[src/rtl/alu_ctl_pipe.sv]
// alu_ctl_pipe: registered, valid/ready ALU control decoder for the execute stage.
// Decodes {opcode, func_code} into a 7-bit ALU control word one cycle after accept.
// Optionally sequences multi-cycle RV32M ops with a latency counter.
//
// Build option: define ALU_CTL_RV32M_EN to enable RV32M decode, the BUSY state and
// the latency counter. Without it, RV32M encodings decode as illegal single-cycle NOPs.
//
// Ports:
//   clk        rising-edge clock
//   reset      asynchronous active-high reset
//   flush      synchronous kill of any held or in-flight operation
//   in_valid   decode presents an instruction
//   in_ready   block can accept this cycle
//   opcode     instr[6:0]
//   func_code  {instr[25], instr[30], instr[14:12]}
//   out_valid  alu_ctl/illegal valid for execute
//   out_ready  execute consumes the output
//   alu_ctl    [6:4] condition / M-funct3, [3:0] operation; upper bits zero
//   busy       multi-cycle count in progress
//   illegal    undecodable opcode/func combination (qualified by out_valid)
module alu_ctl_pipe #(
    parameter int unsigned CTL_WIDTH  = 7,
    parameter int unsigned MUL_CYCLES = 2,
    parameter int unsigned DIV_CYCLES = 33
) (
    input  logic                 clk,
    input  logic                 reset,
    input  logic                 flush,
    input  logic                 in_valid,
    output logic                 in_ready,
    input  logic [6:0]           opcode,
    input  logic [4:0]           func_code,
    output logic                 out_valid,
    input  logic                 out_ready,
    output logic [CTL_WIDTH-1:0] alu_ctl,
    output logic                 busy,
    output logic                 illegal
);

    if (CTL_WIDTH < 7 || MUL_CYCLES < 1 || DIV_CYCLES < 1) begin : g_param_check
        $error("alu_ctl_pipe: CTL_WIDTH must be >= 7 and latencies >= 1");
    end

    localparam logic [3:0] OpAnd  = 4'b0000;
    localparam logic [3:0] OpOr   = 4'b0001;
    localparam logic [3:0] OpAdd  = 4'b0010;
    localparam logic [3:0] OpSrl  = 4'b0011;
    localparam logic [3:0] OpSra  = 4'b0100;
    localparam logic [3:0] OpSll  = 4'b0101;
    localparam logic [3:0] OpSub  = 4'b0110;
    localparam logic [3:0] OpSlt  = 4'b0111;
    localparam logic [3:0] OpXor  = 4'b1000;
    localparam logic [3:0] OpCsrw = 4'b1001;
    localparam logic [3:0] OpCsrs = 4'b1010;
    localparam logic [3:0] OpCsrc = 4'b1011;
    localparam logic [3:0] OpSltu = 4'b1100;
    localparam logic [3:0] OpNop  = 4'b1111;
`ifdef ALU_CTL_RV32M_EN
    localparam logic [3:0] OpMul  = 4'b1101;
    localparam logic [3:0] OpDiv  = 4'b1110;
`endif

    typedef enum logic [1:0] {StIdle, StBusy, StHold} state_e;

    state_e     state_q;
    logic [6:0] ctl_q;
    logic       ill_q;
    logic       out_valid_q;

    logic [2:0] f3;
    logic [3:0] dec_op;
    logic [2:0] dec_cond;
    logic       dec_ill;
    logic       accept;

    assign f3 = func_code[2:0];

`ifdef ALU_CTL_RV32M_EN
    localparam int unsigned MaxLat = (MUL_CYCLES > DIV_CYCLES) ? MUL_CYCLES : DIV_CYCLES;
    localparam int unsigned CntW   = (MaxLat > 2) ? $clog2(MaxLat) : 1;

    logic [CntW-1:0] cnt_q;
    logic            busy_q;
    logic            dec_mop;
    logic            dec_div;
    logic [31:0]     lat;

    assign lat  = dec_div ? DIV_CYCLES : MUL_CYCLES;
    assign busy = busy_q;
`else
    assign busy = 1'b0;
`endif

    // Combinational decode; only ever sampled into registers on accept.
    always_comb begin
        dec_op   = OpNop;
        dec_cond = 3'b000;
        dec_ill  = 1'b0;
`ifdef ALU_CTL_RV32M_EN
        dec_mop  = 1'b0;
        dec_div  = 1'b0;
`endif
        case (opcode)
            7'b0110111, 7'b0010111: dec_op = OpAdd;          // LUI, AUIPC
            7'b0000011: begin                                // loads
                if (f3 inside {3'b000, 3'b001, 3'b010, 3'b100, 3'b101}) dec_op = OpAdd;
                else dec_ill = 1'b1;
            end
            7'b0100011: begin                                // stores
                if (f3 inside {3'b000, 3'b001, 3'b010}) dec_op = OpAdd;
                else dec_ill = 1'b1;
            end
            7'b1100011: begin                                // branches compare via SUB
                dec_op = OpSub;
                case (f3)
                    3'b000:  dec_cond = 3'b001;
                    3'b001:  dec_cond = 3'b010;
                    3'b100:  dec_cond = 3'b011;
                    3'b101:  dec_cond = 3'b100;
                    3'b110:  dec_cond = 3'b101;
                    3'b111:  dec_cond = 3'b110;
                    default: begin
                        dec_op  = OpNop;
                        dec_ill = 1'b1;
                    end
                endcase
            end
            7'b1101111, 7'b1100111: dec_op = OpNop;          // JAL, JALR
            7'b0010011: begin                                // OP-IMM
                case (f3)
                    3'b000:  dec_op = OpAdd;
                    3'b001:  dec_op = OpSll;
                    3'b010:  dec_op = OpSlt;
                    3'b011:  dec_op = OpSltu;
                    3'b100:  dec_op = OpXor;
                    3'b101:  dec_op = func_code[3] ? OpSra : OpSrl;
                    3'b110:  dec_op = OpOr;
                    default: dec_op = OpAnd;
                endcase
            end
            7'b0110011: begin                                // OP
                if (func_code[4]) begin
`ifdef ALU_CTL_RV32M_EN
                    dec_mop  = 1'b1;
                    dec_div  = f3[2];
                    dec_op   = f3[2] ? OpDiv : OpMul;
                    dec_cond = f3;
`else
                    dec_ill  = 1'b1;
`endif
                end else if (func_code[3] && f3 != 3'b000 && f3 != 3'b101) begin
                    dec_ill = 1'b1;
                end else begin
                    case (f3)
                        3'b000:  dec_op = func_code[3] ? OpSub : OpAdd;
                        3'b001:  dec_op = OpSll;
                        3'b010:  dec_op = OpSlt;
                        3'b011:  dec_op = OpSltu;
                        3'b100:  dec_op = OpXor;
                        3'b101:  dec_op = func_code[3] ? OpSra : OpSrl;
                        3'b110:  dec_op = OpOr;
                        default: dec_op = OpAnd;
                    endcase
                end
            end
            7'b1110011: begin                                // SYSTEM
                case (f3[1:0])
                    2'b01:   dec_op = OpCsrw;
                    2'b10:   dec_op = OpCsrs;
                    2'b11:   dec_op = OpCsrc;
                    default: dec_op = OpNop;
                endcase
            end
            default: dec_ill = 1'b1;
        endcase
    end

    // HOLD with out_ready lets a new op replace the retiring one in the same cycle.
    assign in_ready = !flush && (state_q == StIdle || (state_q == StHold && out_ready));
    assign accept   = in_valid && in_ready;

    always_ff @(posedge clk or posedge reset) begin
        if (reset) begin
            state_q     <= StIdle;
            ctl_q       <= {3'b000, OpNop};
            ill_q       <= 1'b0;
            out_valid_q <= 1'b0;
`ifdef ALU_CTL_RV32M_EN
            busy_q      <= 1'b0;
            cnt_q       <= '0;
`endif
        end else if (flush) begin
            state_q     <= StIdle;
            out_valid_q <= 1'b0;
`ifdef ALU_CTL_RV32M_EN
            busy_q      <= 1'b0;
            cnt_q       <= '0;
`endif
        end else begin
            case (state_q)
`ifdef ALU_CTL_RV32M_EN
                StBusy: begin
                    if (cnt_q == '0) begin
                        state_q     <= StHold;
                        out_valid_q <= 1'b1;
                        busy_q      <= 1'b0;
                    end else begin
                        cnt_q <= cnt_q - 1'b1;
                    end
                end
`endif
                StHold: begin
                    if (out_ready) begin
                        state_q     <= StIdle;
                        out_valid_q <= 1'b0;
                    end
                end
                default: ;
            endcase
            // Accept overrides the retire transition above.
            if (accept) begin
                ctl_q <= {dec_cond, dec_op};
                ill_q <= dec_ill;
`ifdef ALU_CTL_RV32M_EN
                if (dec_mop && lat > 32'd1) begin
                    state_q     <= StBusy;
                    out_valid_q <= 1'b0;
                    busy_q      <= 1'b1;
                    cnt_q       <= CntW'(lat - 32'd2);
                end else begin
                    state_q     <= StHold;
                    out_valid_q <= 1'b1;
                    busy_q      <= 1'b0;
                end
`else
                state_q     <= StHold;
                out_valid_q <= 1'b1;
`endif
            end
        end
    end

    assign out_valid = out_valid_q;
    assign illegal   = ill_q;
    assign alu_ctl   = CTL_WIDTH'(ctl_q);

endmodule

[config.mk]
export PLATFORM = ihp-sg13g2
export DESIGN_NAME = alu_ctl_pipe
export DESIGN_NICKNAME = d
export VERILOG_FILES = /design/src/rtl/alu_ctl_pipe.sv
export SDC_FILE = /design/constraint.sdc
export NUM_CORES = 1
export LEC_CHECK = 0
export BUFFER_PORTS_ARGS = -buffer_cell sg13g2_buf_4
export CAP_MARGIN = 25
export CORE_MARGIN = 20
export CORE_UTILIZATION = 35
export DETAILED_ROUTE_END_ITERATION = 7
export PLACE_DENSITY_LB_ADDON = 0.12
export SLEW_MARGIN = 40
export SYNTH_ARGS = -nofsm -noshare
export SYNTH_HDL_FRONTEND = slang
export SYNTH_SLANG_ARGS = --single-unit
[constraint.sdc]
create_clock -name clk -period 0.8 [get_ports clk]
set_input_delay 0.08 -clock clk [delete_from_list [all_inputs] [get_ports clk]]
set_output_delay 0.08 -clock clk [all_outputs]
set_load 0.05 [all_outputs]
=== After elaboration in Yosys (flattened, before gate mapping) ===
Index checks and enable logic that the tools add are counted.

* Bits in registers: 11
* Input bits: 17
* Output and inout bits: 11
* Logic and storage cells: 73

* Equal/unequal tests: 22
* Muxes and demuxes: 27
* Bitwise operators: 1
* Reduce and logical (&&, ||, !) cells: 19

{| class="wikitable"
|+ Operators with widths
! operator !! count
|-
| one-hot mux 4 bit (7 select lines) || 3
|-
| == test 7 bit (second input constant) || 4
|-
| == test 7 x 6 -> 1 bit (second input constant) || 3
|-
| 2-to-1 mux 4 bit || 5
|-
| one-hot mux 3 bit (6 select lines) || 1
|-
| == test 7 x 5 -> 1 bit (second input constant) || 2
|-
| == test 3 bit (second input constant) || 4
|-
| nonzero test 3 bit || 4
|-
| OR reduction 6 bit || 2
|-
| 2-to-1 mux 1 bit || 9
|-
| 2-to-1 mux 3 bit || 3
|-
| one-hot mux 3 bit (3 select lines) || 1
|-
| 2-to-1 mux 2 bit || 4
|-
| == test 7 x 2 -> 1 bit (second input constant) || 1
|-
| == test 2 bit (second input constant) || 3
|-
| == test 3 x 2 -> 1 bit (second input constant) || 2
|-
| logical AND 1 bit || 5
|-
| one-hot mux 1 bit (5 select lines) || 1
|-
| nonzero test 5 bit || 1
|-
| AND reduction 2 bit || 2
|-
| == test 3 x 1 -> 1 bit (second input constant) || 1
|-
| logical NOT 3 bit || 1
|-
| inequality test 3 bit (second input constant) || 1
|-
| == test 2 x 1 -> 1 bit (second input constant) || 1
|-
| other kinds (5) || 5
|}

=== Depth between registers and ports, before layout ===
Gate-level depths: netlist (run 1).

* Depth after elaboration: 7
* Mapped depth: 6
* Gate-level depth less buffers: 5

=== Worst setup path after synthesis (run 1) ===
OpenSTA, ideal clock, no wires.

* Kind: register -> register
* Start: register out_valid (netlist name)
* End: register ctl_q[4] (netlist: alu_ctl[4])
* Data arrival time: 0.808 ns
* Setup slack: -0.136 ns
* Stages on the path, launching flop included: 7
* Buffers on the path: 1
* Period minus slack after synthesis: 0.936 ns
* Cell sequence: dfrbpq_1 nand2b_1 nand3b_1 buf_4 inv_8 nand3_1 o21ai_1

{| class="wikitable"
|+ RTL lines
! element !! RTL line !! RTL
|-
| to (signal assigned) || 185 || <nowiki>ctl_q <= {3'b000, OpNop};</nowiki>
|-
| to (signal assigned) || 222 || <nowiki>ctl_q <= {dec_cond, dec_op};</nowiki>
|-
| to (decl) || 66 || <nowiki>logic [6:0] ctl_q;</nowiki>
|}

==> summary.txt, run 1 <==
Floorplanning
  – Die Area: 0.0106 mm^2
  – Starting density of the core: 39.0%
  – Die span in x: 103 um
  – Die H: 103 um
  – Top-Level Pins: 28
  – Rows: 15
  – Core Area: 0.00354 mm^2
  – Well Taps: 0

Place
  – DP Wirelength: 2.69 mm
  – Port buffer count: 26
  – Routability congestion estimate from global placement: 0.522
  – Dpl cell area: 0.00197 mm^2
  – Pre-CTS setup slack: -0.129 ns

Critical path
  – Crit. End Element: register
  – Worst Path Max Fanout: 4
  – R2R Setup Slk: -0.04 ns
  – CP arrival: 0.87 ns
  – CP max-delay cell: dfrbpq_2
  – Buf/Inv on CP: 2
  – Reg-to-Reg End: alu_ctl[4]
  – Worst path max stage delay: 0.19 ns
  – Cells along the critical path: nand2b_1 -> nand3b_1 -> buf_4 -> inv_8 -> nand3_1 -> o21ai_1
  – Crit path max-delay family: simple AND/OR/NAND/NOR gates
  – R2r startpoint: out_valid
  – Critical path class: reg -> reg
  – Reg2reg path depth: 6
  – Startpoint Class: register
  – Critical Path RT: 0.83 ns

Clock network
  – CTS tree: done
  – Total CTS buffers: 3
  – CTS root buffer: buf_2
  – Hold_buf cts: 0
  – Clock Tree Buf Depth: 2
  – H-tree Lvls: 1
  – Reg clk slew, reported paths: 0.05 ns
  – Clk sinks: 9
  – Clock Latency Late Sink: 0.15 ns

Run status
  – Violated checks: setup timing
  – Outcome: finished with violations

Yosys
  – Mapped Area: 0.00138 mm^2
  – Register area share after synthesis: 32.0%
  – Synth area leaders: dfrbpq_1 (32%), o21ai_1 (12%), nand2_1 (5.8%), inv_1 (5.5%), a21oi_1 (4.6%)
  – Syn Area/Cell: 12.4 um^2
  – Synthesized flop and latch total: 9
  – Simple-gate share of the synthesized area: 34.6%
  – Post-synthesis mux area share: 1.32%
  – Most common cell in the netlist: o21ai_1
  – Post-synthesis xor/xnor area fraction: 1.05%
  – Largest family of logic cells by synthesized area: simple AND/OR/NAND/NOR gates
  – Ys flop type: dfrbpq_1
  – Syn_nets: 128
  – Share of the synthesized area in the top cell type: 32.0%
  – Post-synth top area cell: dfrbpq_1
  – Compound-Gate Fraction of Synth Area: 18.3%
  – Post-synth top cells: o21ai_1 (18), inv_1 (14), nand2_1 (11)
  – Post-Synthesis Cells: 111
  – Ys Warns: 1
  – Post-synth cell types: 29

Global routing
  – GR Util All Layers: 4.46%
  – Vias in the first global route: 939
  – First-pass GRT wire length: 5.36 mm
  – Overflow after GRT: 0
  – Pin count of the biggest net entering global routing: 9
  – Initial antenna violation count: 0

Detailed routing
  – Per-cell routed wire length: 18.0 um
  – Vias per std cell: 5.17
  – Initial DRT Pass Iterations: 4
  – Drt drc: 0
  – Final ANT Viol Nets: 0
  – First DRT Iteration DRCs: 32
  – DRT Wirelength: 3.11 mm
  – Via count: 894

Layout
  – P&R area growth vs syn: 45.9%
  – Share of cells above drive strength 1: 23.7%
  – Fill count: 221
  – ANT cells: 0
  – Fin nets: 191
  – Final instance area: 0.00201 mm^2

Timing
  – Max-fanout violation count: 0
  – Worst slew margin: 92.6%
  – Final hold viol count: 0
  – Setup Viol. Count Final: 8
  – Tcrit/Tclk final: 105%
  – Post-route setup slack: -0.0413 ns
  – Final min period: 0.841 ns
  – Achievable Freq: 1.19 GHz
  – Worst-Margin Slew: 0.185 ns
  – Unrepaired setup endpoints after global routing: true
  – Max Clock Skew: 0.00432 ns
  – Hold Worst Slack: 0.0573 ns
  – Max Slew Vio Count: 0

Worst hold path
  – Hold Path Sink: out_valid
  – Min-Delay Path Depth: 2
  – Hold Path Origin: flush
  – Min-delay worst type: in -> reg

Pwr
  – Standby leakage power: 105 nW
  – Power Density: 531 mW/mm^2
  – Worst vdd ir: 0.00146 V

Run
  – Max_cap viols: 0
-- worst max path at each step --
stage	startpoint	endpoint	slack, ns	cells after the start
finish	out_valid	alu_ctl[4]	-0.04	6
global route	out_valid	alu_ctl[5]	-0.14	6
global placement	opcode[1]	alu_ctl[0]	-0.13	6
floorplan	out_valid	alu_ctl[4]	-0.06	6
CTS	out_valid	alu_ctl[1]	-0.06	7
detailed placement	opcode[1]	alu_ctl[0]	-0.13	6
-- where the power goes --
group	total (W)	switching [W]	internal [W]
logic	0.000273	0.000143	0.000130
registers	0.000629	0.00000539	0.000623
clock network	0.000167	0.0000889	0.0000780
total	0.00107	0.000238	0.000831
-- layout make-up --
| cell class | count | area, um^2 | area share (%) |
|---|---|---|---|
| clock inverter | 1 | 5.44 | 0.271 |
| sequential | 9 | 443 | 22.0 |
| inverter | 15 | 94.3 | 4.69 |
| multi-input combinational | 81 | 766 | 38.1 |
| timing repair buffer | 63 | 670 | 33.3 |
| tie | 1 | 7.26 | 0.361 |
| clock buffer | 3 | 27.2 | 1.35 |
-- cell families after synthesis --
kind of cell	count (synthesis)
AND/OR/NAND/NOR	52
AO/OA/AOI/OAI	27
buffers and inverters	20
flip-flops	9
XOR/XNOR	1
multiplexers	1
other	1
-- metal layers --
metal	routed length, um	up-vias	track usage, %
Metal5	0	-	0
Metal4	5	0	0
Metal3	1500	4	7.15
Metal2	1610	385	11.2
Metal1	-	505	-
-- metrics by stage --
| step | std cells | setup TNS, ns | power (W) | utilization, % |
|---|---|---|---|---|
| CTS | 173 | -0.409 | 0.00108 | 56.9 |
| global route | 173 | -1.03 | 0.00112 | 56.9 |
| global placement | 169 | -0.692 | 0.000905 | 55.6 |
| detailed placement | 169 | -0.760 | 0.000908 | 55.6 |
| floorplan | 111 | -0.293 | 0.000780 | - |
| finish | 173 | -0.242 | 0.00107 | 56.9 |
-- cells in the final DEF (no fill, tap or decap), types with 4 or more instances in the layout --
cell type / netlist / layout
buf_1: 1 / 32
buf_4: 3 / 26
o21ai_1: 18 / 18
inv_1: 14 / 15
nand2_1: 11 / 11
nor2_1: 8 / 8
dfrbpq_1: 9 / 8
a21oi_1: 7 / 7
buf_2: 0 / 7
nand2b_1: 5 / 5
nand3_1: 4 / 4
nor3_1: 4 / 4
-- registers in the layout, indices dropped and copies added (netlist names) --
register	flops
alu_ctl	7
out_valid	1
illegal	1
-- repair_timing --
item / CTS / global route
endpoints found under the setup margin: 9 / 9
cloned: 0 / 0
pin swaps: 3 / 3
setup buffers: 0 / 1
gates resized for setup: 2 / 0
(Power assumes the default switching activity.)
==> inputs of run 2 (changes only) <==
--- a/config.mk
+++ b/config.mk
@@ -12,4 +12,5 @@
 export DETAILED_ROUTE_END_ITERATION = 7
 export PLACE_DENSITY_LB_ADDON = 0.12
+export SKIP_CTS_REPAIR_TIMING = 1
 export SLEW_MARGIN = 40
 export SYNTH_ARGS = -nofsm -noshare
==> constraint.sdc (replaced) <==
create_clock -name clk -period 0.8 [get_ports clk]
set_input_delay 0.12 -clock clk [delete_from_list [all_inputs] [get_ports clk]]
set_output_delay 0.12 -clock clk [all_outputs]
set_load 0.05 [all_outputs]
==> run 2 against run 1 <==
Compared with the run above: the flow still finishes with violations (setup timing); clock skew decreased by 0.0013 ns; non-clock buffer count up 3; combinational power is 3% higher; sequential share of layout area shrank 0.47 points; largest cell class unchanged.
==> summary.txt, run 2 (synthesis gave the netlist of run 1 again) <==
Pwr
  – Gate power share: 26.2% (+0.7 points)
  – Share of power burned in registers: 58.5% (-0.3 points)
  – Clock power frac: 15.2% (-0.4 points)
  – Tot Pwr: 0.00107 W (+0.51%)
  – Sw Pwr: 0.000236 W (-0.49%)
  – Power Density: 522 mW/mm^2 (-1.6%)
  – Pint: 0.000837 W (+0.79%)
  – Worst vdd ir: 0.00186 V (+27%)
  – Sw frac: 22.0% (-0.22 points)
  – Standby leakage power: 99.9 nW (-4.6%)

Run status
  – Outcome: finished with violations
  – Violated checks: setup timing

Critical path
  – Worst path max stage delay: 0.19 ns (about the same)
  – Worst Path Max Fanout: 4 (unchanged)
  – CP max-delay cell: dfrbpq_2
  – CP arrival: 0.93 ns (+0.06 ns)
  – Cells along the critical path: nand2b_1 -> nand3b_1 -> buf_4 -> inv_8 -> buf_1 -> buf_8 -> mux2_1
  – Startpoint Class: register
  – Critical path class: reg -> reg
  – Crit. End Element: register
  – Critical Path RT: 0.84 ns (about the same)

Global routing
  – Pin count of the biggest net entering global routing: 9 (unchanged)
  – Overflow after GRT: 0 (unchanged)
  – GR Util All Layers: 4.27% (-0.19 points)
  – Vias in the first global route: 959 (+2.1%)
  – Initial antenna violation count: 0 (unchanged)
  – First-pass GRT wire length: 5.23 mm (-2.3%)

Detailed routing
  – WL Metal4: 32 um (+540%)
  – First DRT Iteration DRCs: 41 (+28%)
  – Initial DRT Pass Iterations: 4 (unchanged)
  – Metal3 wire length: 1.51 mm (+0.60%)
  – Vias per std cell: 5.12 (-0.93%)
  – Per-cell routed wire length: 17.7 um (-1.7%)
  – Wl on Metal2: 1.57 mm (-2.3%)
  – Via count: 901 (+0.78%)
  – Drt drc: 0 (unchanged)
  – DRT Wirelength: 3.11 mm (about the same)
  – Final ANT Viol Nets: 0 (unchanged)

Floorplanning
  – Rows: 15 (unchanged)
  – Die Area: 0.0106 mm^2 (unchanged)
  – Top-Level Pins: 28 (unchanged)
  – Starting density of the core: 39.0% (unchanged)
  – Well Taps: 0 (unchanged)
  – Die H: 103 um (unchanged)
  – Core Area: 0.00354 mm^2 (unchanged)
  – Die span in x: 103 um (unchanged)

Clock network
  – Clock Latency Late Sink: 0.15 ns (about the same)
  – Total CTS buffers: 3 (unchanged)
  – Clock Tree Buf Depth: 2 (unchanged)
  – CTS tree: done
  – CTS root buffer: buf_2
  – Reg clk slew, reported paths: 0.05 ns (about the same)
  – Clk sinks: 9 (unchanged)
  – H-tree Lvls: 1 (unchanged)

Timing
  – Max Clock Skew: 0.00304 ns (-0.00128 ns)
  – Max Slew Vio Count: 0 (unchanged)
  – Tcrit/Tclk final: 112% (+6.4 points)
  – Unrepaired setup endpoints after global routing: true
  – Max-fanout violation count: 0 (unchanged)
  – Achievable Freq: 1.12 GHz (-5.8%)
  – Setup Viol. Count Final: 9 (+1)
  – Final min period: 0.893 ns (+0.0516 ns)
  – Post-route setup slack: -0.0929 ns (-0.0516 ns)
  – Final hold viol count: 0 (unchanged)
  – Worst-Margin Slew: 0.190 ns (+0.00540 ns)
  – Worst slew margin: 92.4% (-0.22 points)

Place
  – Routability congestion estimate from global placement: 0.519 (-0.67%)
  – Dpl cell area: 0.00199 mm^2 (+1.0%)
  – DP Wirelength: 2.69 mm (+0.25%)
  – Port buffer count: 26 (unchanged)

Layout
  – Most common cell after layout, fill and taps aside: buf_1
  – Max reg flops: 7 (unchanged)
  – Fin nets: 194 (+1.6%)
  – Final instance area: 0.00206 mm^2 (+2.2%)
  – Most frequent cells in the layout: buf_1 (34), buf_4 (27), o21ai_1 (18)
  – ANT cells: 0 (unchanged)
  – Share of cells above drive strength 1: 23.9% (+0.16 points)
  – P&R area growth vs syn: 49.1%

Worst hold path
  – Min-delay worst type: in -> reg

Run
  – Max_cap viols: 0 (unchanged)
[run 2: layer usage]
metal	track usage (%)	vias to the layer above	share of wire [%]
Metal1	-	508	-
Metal2	10.7	385	50
Metal3	6.88	8	48
Metal4	0	0	1.0
Metal5	0	-	0
[run 2: power groups by stage]
stage	registers, W	logic, W	clock network [W]
after CTS	0.000629	0.000272	0.000167
after floorplan	0.000649	0.000132	0
after detailed placement	0.000638	0.000271	0
after global routing	0.000628	0.000308	0.000185
final	0.000628	0.000282	0.000164
after global placement	0.000637	0.000270	0
[run 2: path summary, 6_finish.rpt]
| check | startpoint | end | slack (ns) | depth (start not counted) |
|---|---|---|---|---|
| max | out_valid | illegal | -0.09 | 7 |
| min | in_valid | out_valid | 0.14 | 3 |
| max reg2reg | out_valid | illegal | -0.09 | 7 |
| min reg2reg | alu_ctl[2] | alu_ctl[2] | 0.28 | 2 |
| max in group asynchronous | reset | illegal | 0.44 | 3 |
| min in group asynchronous | reset | out_valid | 0.17 | 2 |
[run 2: layout make-up]
class / instances / area, um^2
Timing Repair Buffer: 66 / 713
Clock buffer: 3 / 27.2
Multi-Input combinational cell: 81 / 766
Clock inverter: 1 / 5.44
Fill cell: 229 / 1480
Inverter: 15 / 94.3
Sequential cell: 9 / 443
Tie cell: 1 / 7.26
[run 2: per-stage QoR]
stage	cells	hold slack [ns]	utilization, %	worst slack (ns)	TNS (ns)
final	176	0.136	58.1	-0.0929	-0.378
after detailed placement	171	0.278	56.2	-0.169	-1.08
after global routing	176	0.132	58.1	-0.184	-1.30
after global placement	171	0.276	56.2	-0.154	-0.976
after floorplan	111	0.173	-	-0.0606	-0.293
after CTS	175	0.135	57.1	-0.0533	-0.265
[run 2: critical path: cells and delay by family (launching register included)]
kind                   cells  cell delay, ns
buffers and inverters      4            0.28
and+or+nand+nor            2            0.16
muxes                      1            0.14
DFF                        1            0.19
==> inputs of run 3 (changes only) <==
Settings changed: ABC_AREA set to 1.
==> run 3 against run 2 <==
Compared with the run above: the flow still finishes with violations (setup timing); worst hold slack got worse by 0.053 ns; sequential share of layout area shrank 1.6 points; sequential power is essentially flat; power grew 0.70%; non-clock buffer count increased by 4; register-to-register slack gained 0.06 ns; core utilization fell by 0.63 points; die area is 3.2% higher; cell area is 7.9% higher; cell count increased by 19%; critical endpoint is now alu_ctl[1].
==> summary.txt, run 3 <==
Run status
  – Outcome: finished with violations
  – Violated checks: setup timing

Detailed routing
  – Final ANT Viol Nets: 0 (unchanged)
  – DRT Wirelength: 3.39 mm (+8.9%)
  – Vias per std cell: 4.83 (-5.6%)
  – First DRT Iteration DRCs: 43 (+4.9%)
  – Per-cell routed wire length: 16.2 um (-8.3%)
  – Via count: 1,010 (+12%)
  – Initial DRT Pass Iterations: 4 (unchanged)
  – Drt drc: 0 (unchanged)

Layout
  – P&R area growth vs syn: 52.9%
  – ANT cells: 0 (unchanged)
  – Max reg flops: 7 (unchanged)
  – Fin nets: 227 (+17%)
  – Fill count: 237 (+3.5%)
  – Most frequent cells in the layout: nand2_1 (37), buf_1 (37), buf_4 (26)
  – Multi-input combinational cell area: 889 um^2 (+16%)
  – Register Area: 443 um^2 (unchanged)
  – Share of cells above drive strength 1: 25.4% (+1.5 points)

Yosys
  – Share of the synthesized area in the top cell type: 30.4% (-1.6 points)
  – Post-Synthesis Cells: 136 (+23%)
  – Ys flop type: dfrbpq_1
  – Syn_nets: 153 (+20%)
  – Register area share after synthesis: 30.4% (-1.6 points)
  – Post-synth top area cell: dfrbpq_1
  – Synth area leaders: dfrbpq_1 (30%), nand2_1 (19%), nor2_1 (10%), nand3_1 (8.8%), inv_1 (6.8%)
  – Syn Area/Cell: 10.7 um^2 (-14%)
  – Synthesized flop and latch total: 9 (unchanged)
  – Post-synth cell types: 18 (-38%)
  – Most common cell in the netlist: nand2_1
  – Post-synth top cells: nand2_1 (38), nor2_1 (20), inv_1 (18)
  – Ys Warns: 1 (unchanged)
  – Mapped Area: 0.00145 mm^2 (+5.3%)

Clock network
  – Clock Latency Late Sink: 0.16 ns (about the same)
  – H-tree Lvls: 1 (unchanged)
  – CTS root buffer: buf_2
  – CTS tree: done
  – Reg clk slew, reported paths: 0.06 ns (about the same)
  – Total CTS buffers: 3 (unchanged)
  – Clock Tree Buf Depth: 2 (unchanged)
  – Clk sinks: 9 (unchanged)

Floorplanning
  – Core Area: 0.00386 mm^2 (+9.1%)
  – Die Area: 0.0109 mm^2 (+3.2%)
  – Rows: 16 (+1)
  – Starting density of the core: 37.6% (-1.4 points)
  – Top-Level Pins: 28 (unchanged)
  – Die H: 104 um (+1.6%)
  – Die span in x: 104 um (+1.6%)
  – Well Taps: 0 (unchanged)

Critical path
  – Crit path max-delay family: simple AND/OR/NAND/NOR gates
  – CP dominant cell by count: nand2_1
  – Critical path class: reg -> reg
  – Critical Path RT: 0.84 ns (about the same)
  – CP arrival: 0.88 ns (-0.05 ns)
  – Startpoint Class: register
  – Buf/Inv on CP: 1 (-3)
  – Crit. End Element: register
  – Reg-to-Reg End: alu_ctl[1]
  – Reg2reg path depth: 8 (+1)
  – Total stage count of the critical path: 8 (+1)
  – Critical Path End: alu_ctl[1]
  – CP max-delay cell: dfrbpq_2
  – Worst Path Max Fanout: 3 (-1)
  – Cells along the critical path: a21oi_2 -> nand2_2 -> buf_4 -> nor2_2 -> nand3_1 -> nor2_1 -> nand2_1 -> nand2_1
  – Critical Path Source: out_valid
  – Worst path max stage delay: 0.20 ns (about the same)
  – R2r startpoint: out_valid
  – R2R Setup Slk: -0.04 ns (+0.06 ns)

Place
  – Routability congestion estimate from global placement: 0.503 (-3.1%)
  – Pre-CTS setup slack: -0.130 ns (+0.0396 ns)
  – DP Wirelength: 2.93 mm (+8.9%)
  – Port buffer count: 26 (unchanged)

Pwr
  – Standby leakage power: 113 nW (+13%)
  – Worst vdd ir: 0.00161 V (-13%)
  – Power Density: 487 mW/mm^2 (-6.7%)
  – Tot Pwr: 0.00108 W (+0.70%)

Timing
  – Achievable Freq: 1.20 GHz (+6.9%)
  – Final hold viol count: 0 (unchanged)
  – Unrepaired setup endpoints after global routing: true
  – Worst slew margin: 93.7% (+1.3 points)
  – Post-route setup slack: -0.0355 ns (+0.0574 ns)
  – Worst-Margin Slew: 0.158 ns (-0.0323 ns)
  – Final min period: 0.836 ns (-0.0574 ns)
  – Max-fanout violation count: 0 (unchanged)
  – Max Slew Vio Count: 0 (unchanged)
  – Max Clock Skew: 0.00516 ns (+0.00212 ns)
  – Setup Viol. Count Final: 3 (-6)
  – Tcrit/Tclk final: 104% (-7.2 points)

Global routing
  – Initial antenna violation count: 0 (unchanged)
  – Overflow after GRT: 0 (unchanged)
  – First-pass GRT wire length: 5.75 mm (+9.8%)
  – GR Util All Layers: 4.63% (+0.36 points)
  – Pin count of the biggest net entering global routing: 9 (unchanged)
  – Vias in the first global route: 1,041 (+8.6%)

Worst hold path
  – Min-delay worst type: in -> reg
  – Hold Path Origin: flush

Run
  – Max_cap viols: 0 (unchanged)
run 3: changes by cell type after synthesis, moves of 4 or more:
cell,delta
nand2_1,+27
nor2_1,+12
nand3_1,+10
o21ai_1,-10
inv_1,+4
run 3: worst reg2reg max path, stage by stage (launching register included):
cell	delay, ns
dfrbpq_2	0.20
a21oi_2	0.08
nand2_2	0.07
buf_4	0.09
nor2_2	0.04
nand3_1	0.07
nor2_1	0.07
nand2_1	0.06
nand2_1	0.03
run 3: worst min path at each step:
stage / endpoint / slack (ns) / cells past startpoint
finish: out_valid / 0.08 / 2
global route: out_valid / 0.08 / 2
CTS: out_valid / 0.09 / 2
detailed placement: out_valid / 0.26 / 2
global placement: out_valid / 0.25 / 2
floorplan: out_valid / 0.17 / 1
run 3: cell type report:
cell class | instances | share of cell area [%]
flip-flops and latches | 9 | 20.0
tie cells | 1 | 0.327
clock buffers | 3 | 1.23
repair buffers | 70 | 32.6
clock inverters | 1 | 0.245
inverters | 21 | 5.56
multi-input cells | 104 | 40.1
run 3: metal layers:
metal | vias to the layer above | wire, um | track usage (%) | part of all wire [%]
Metal1 | 576 | - | - | -
Metal4 | 0 | 43 | 0.0905 | 1.3
Metal2 | 424 | 1900 | 12.2 | 56
Metal5 | - | 0 | 0 | 0
Metal3 | 10 | 1450 | 6.93 | 43
run 3: report_power, final:
part | total [W] | internal [W] | switching, W
Combinational | 0.000276 | 0.000127 | 0.000149
Clock | 0.000176 | 0.0000782 | 0.0000978
Sequential | 0.000630 | 0.000623 | 0.00000627
run 3: stage by stage:
| step | TNS (ns) | std cells | cell area (um^2) | util [%] | hold WS, ns |
|---|---|---|---|---|---|
| global route | -0.390 | 209 | 2220 | 57.5 | 0.0804 |
| CTS | -0.0894 | 205 | 2160 | 56.0 | 0.0865 |
| finish | -0.0541 | 209 | 2220 | 57.5 | 0.0828 |
| detailed placement | -0.771 | 201 | 2130 | 55.1 | 0.258 |
| floorplan | -1.72 | 136 | 1460 | - | 0.173 |
| global placement | -0.761 | 201 | 2130 | 55.1 | 0.255 |
run 3: cell families (layout without fill, tap and decap cells):
group / count (synthesis) / after routing / share of synthesized area, %
other: 1 / 1 / 0.500
DFF: 9 / 9 / 30.4
AOI/OAI and AO/OA: 15 / 15 / 9.75
buffers and inverters: 22 / 95 / 8.75
and+or+nand+nor: 89 / 89 / 50.6
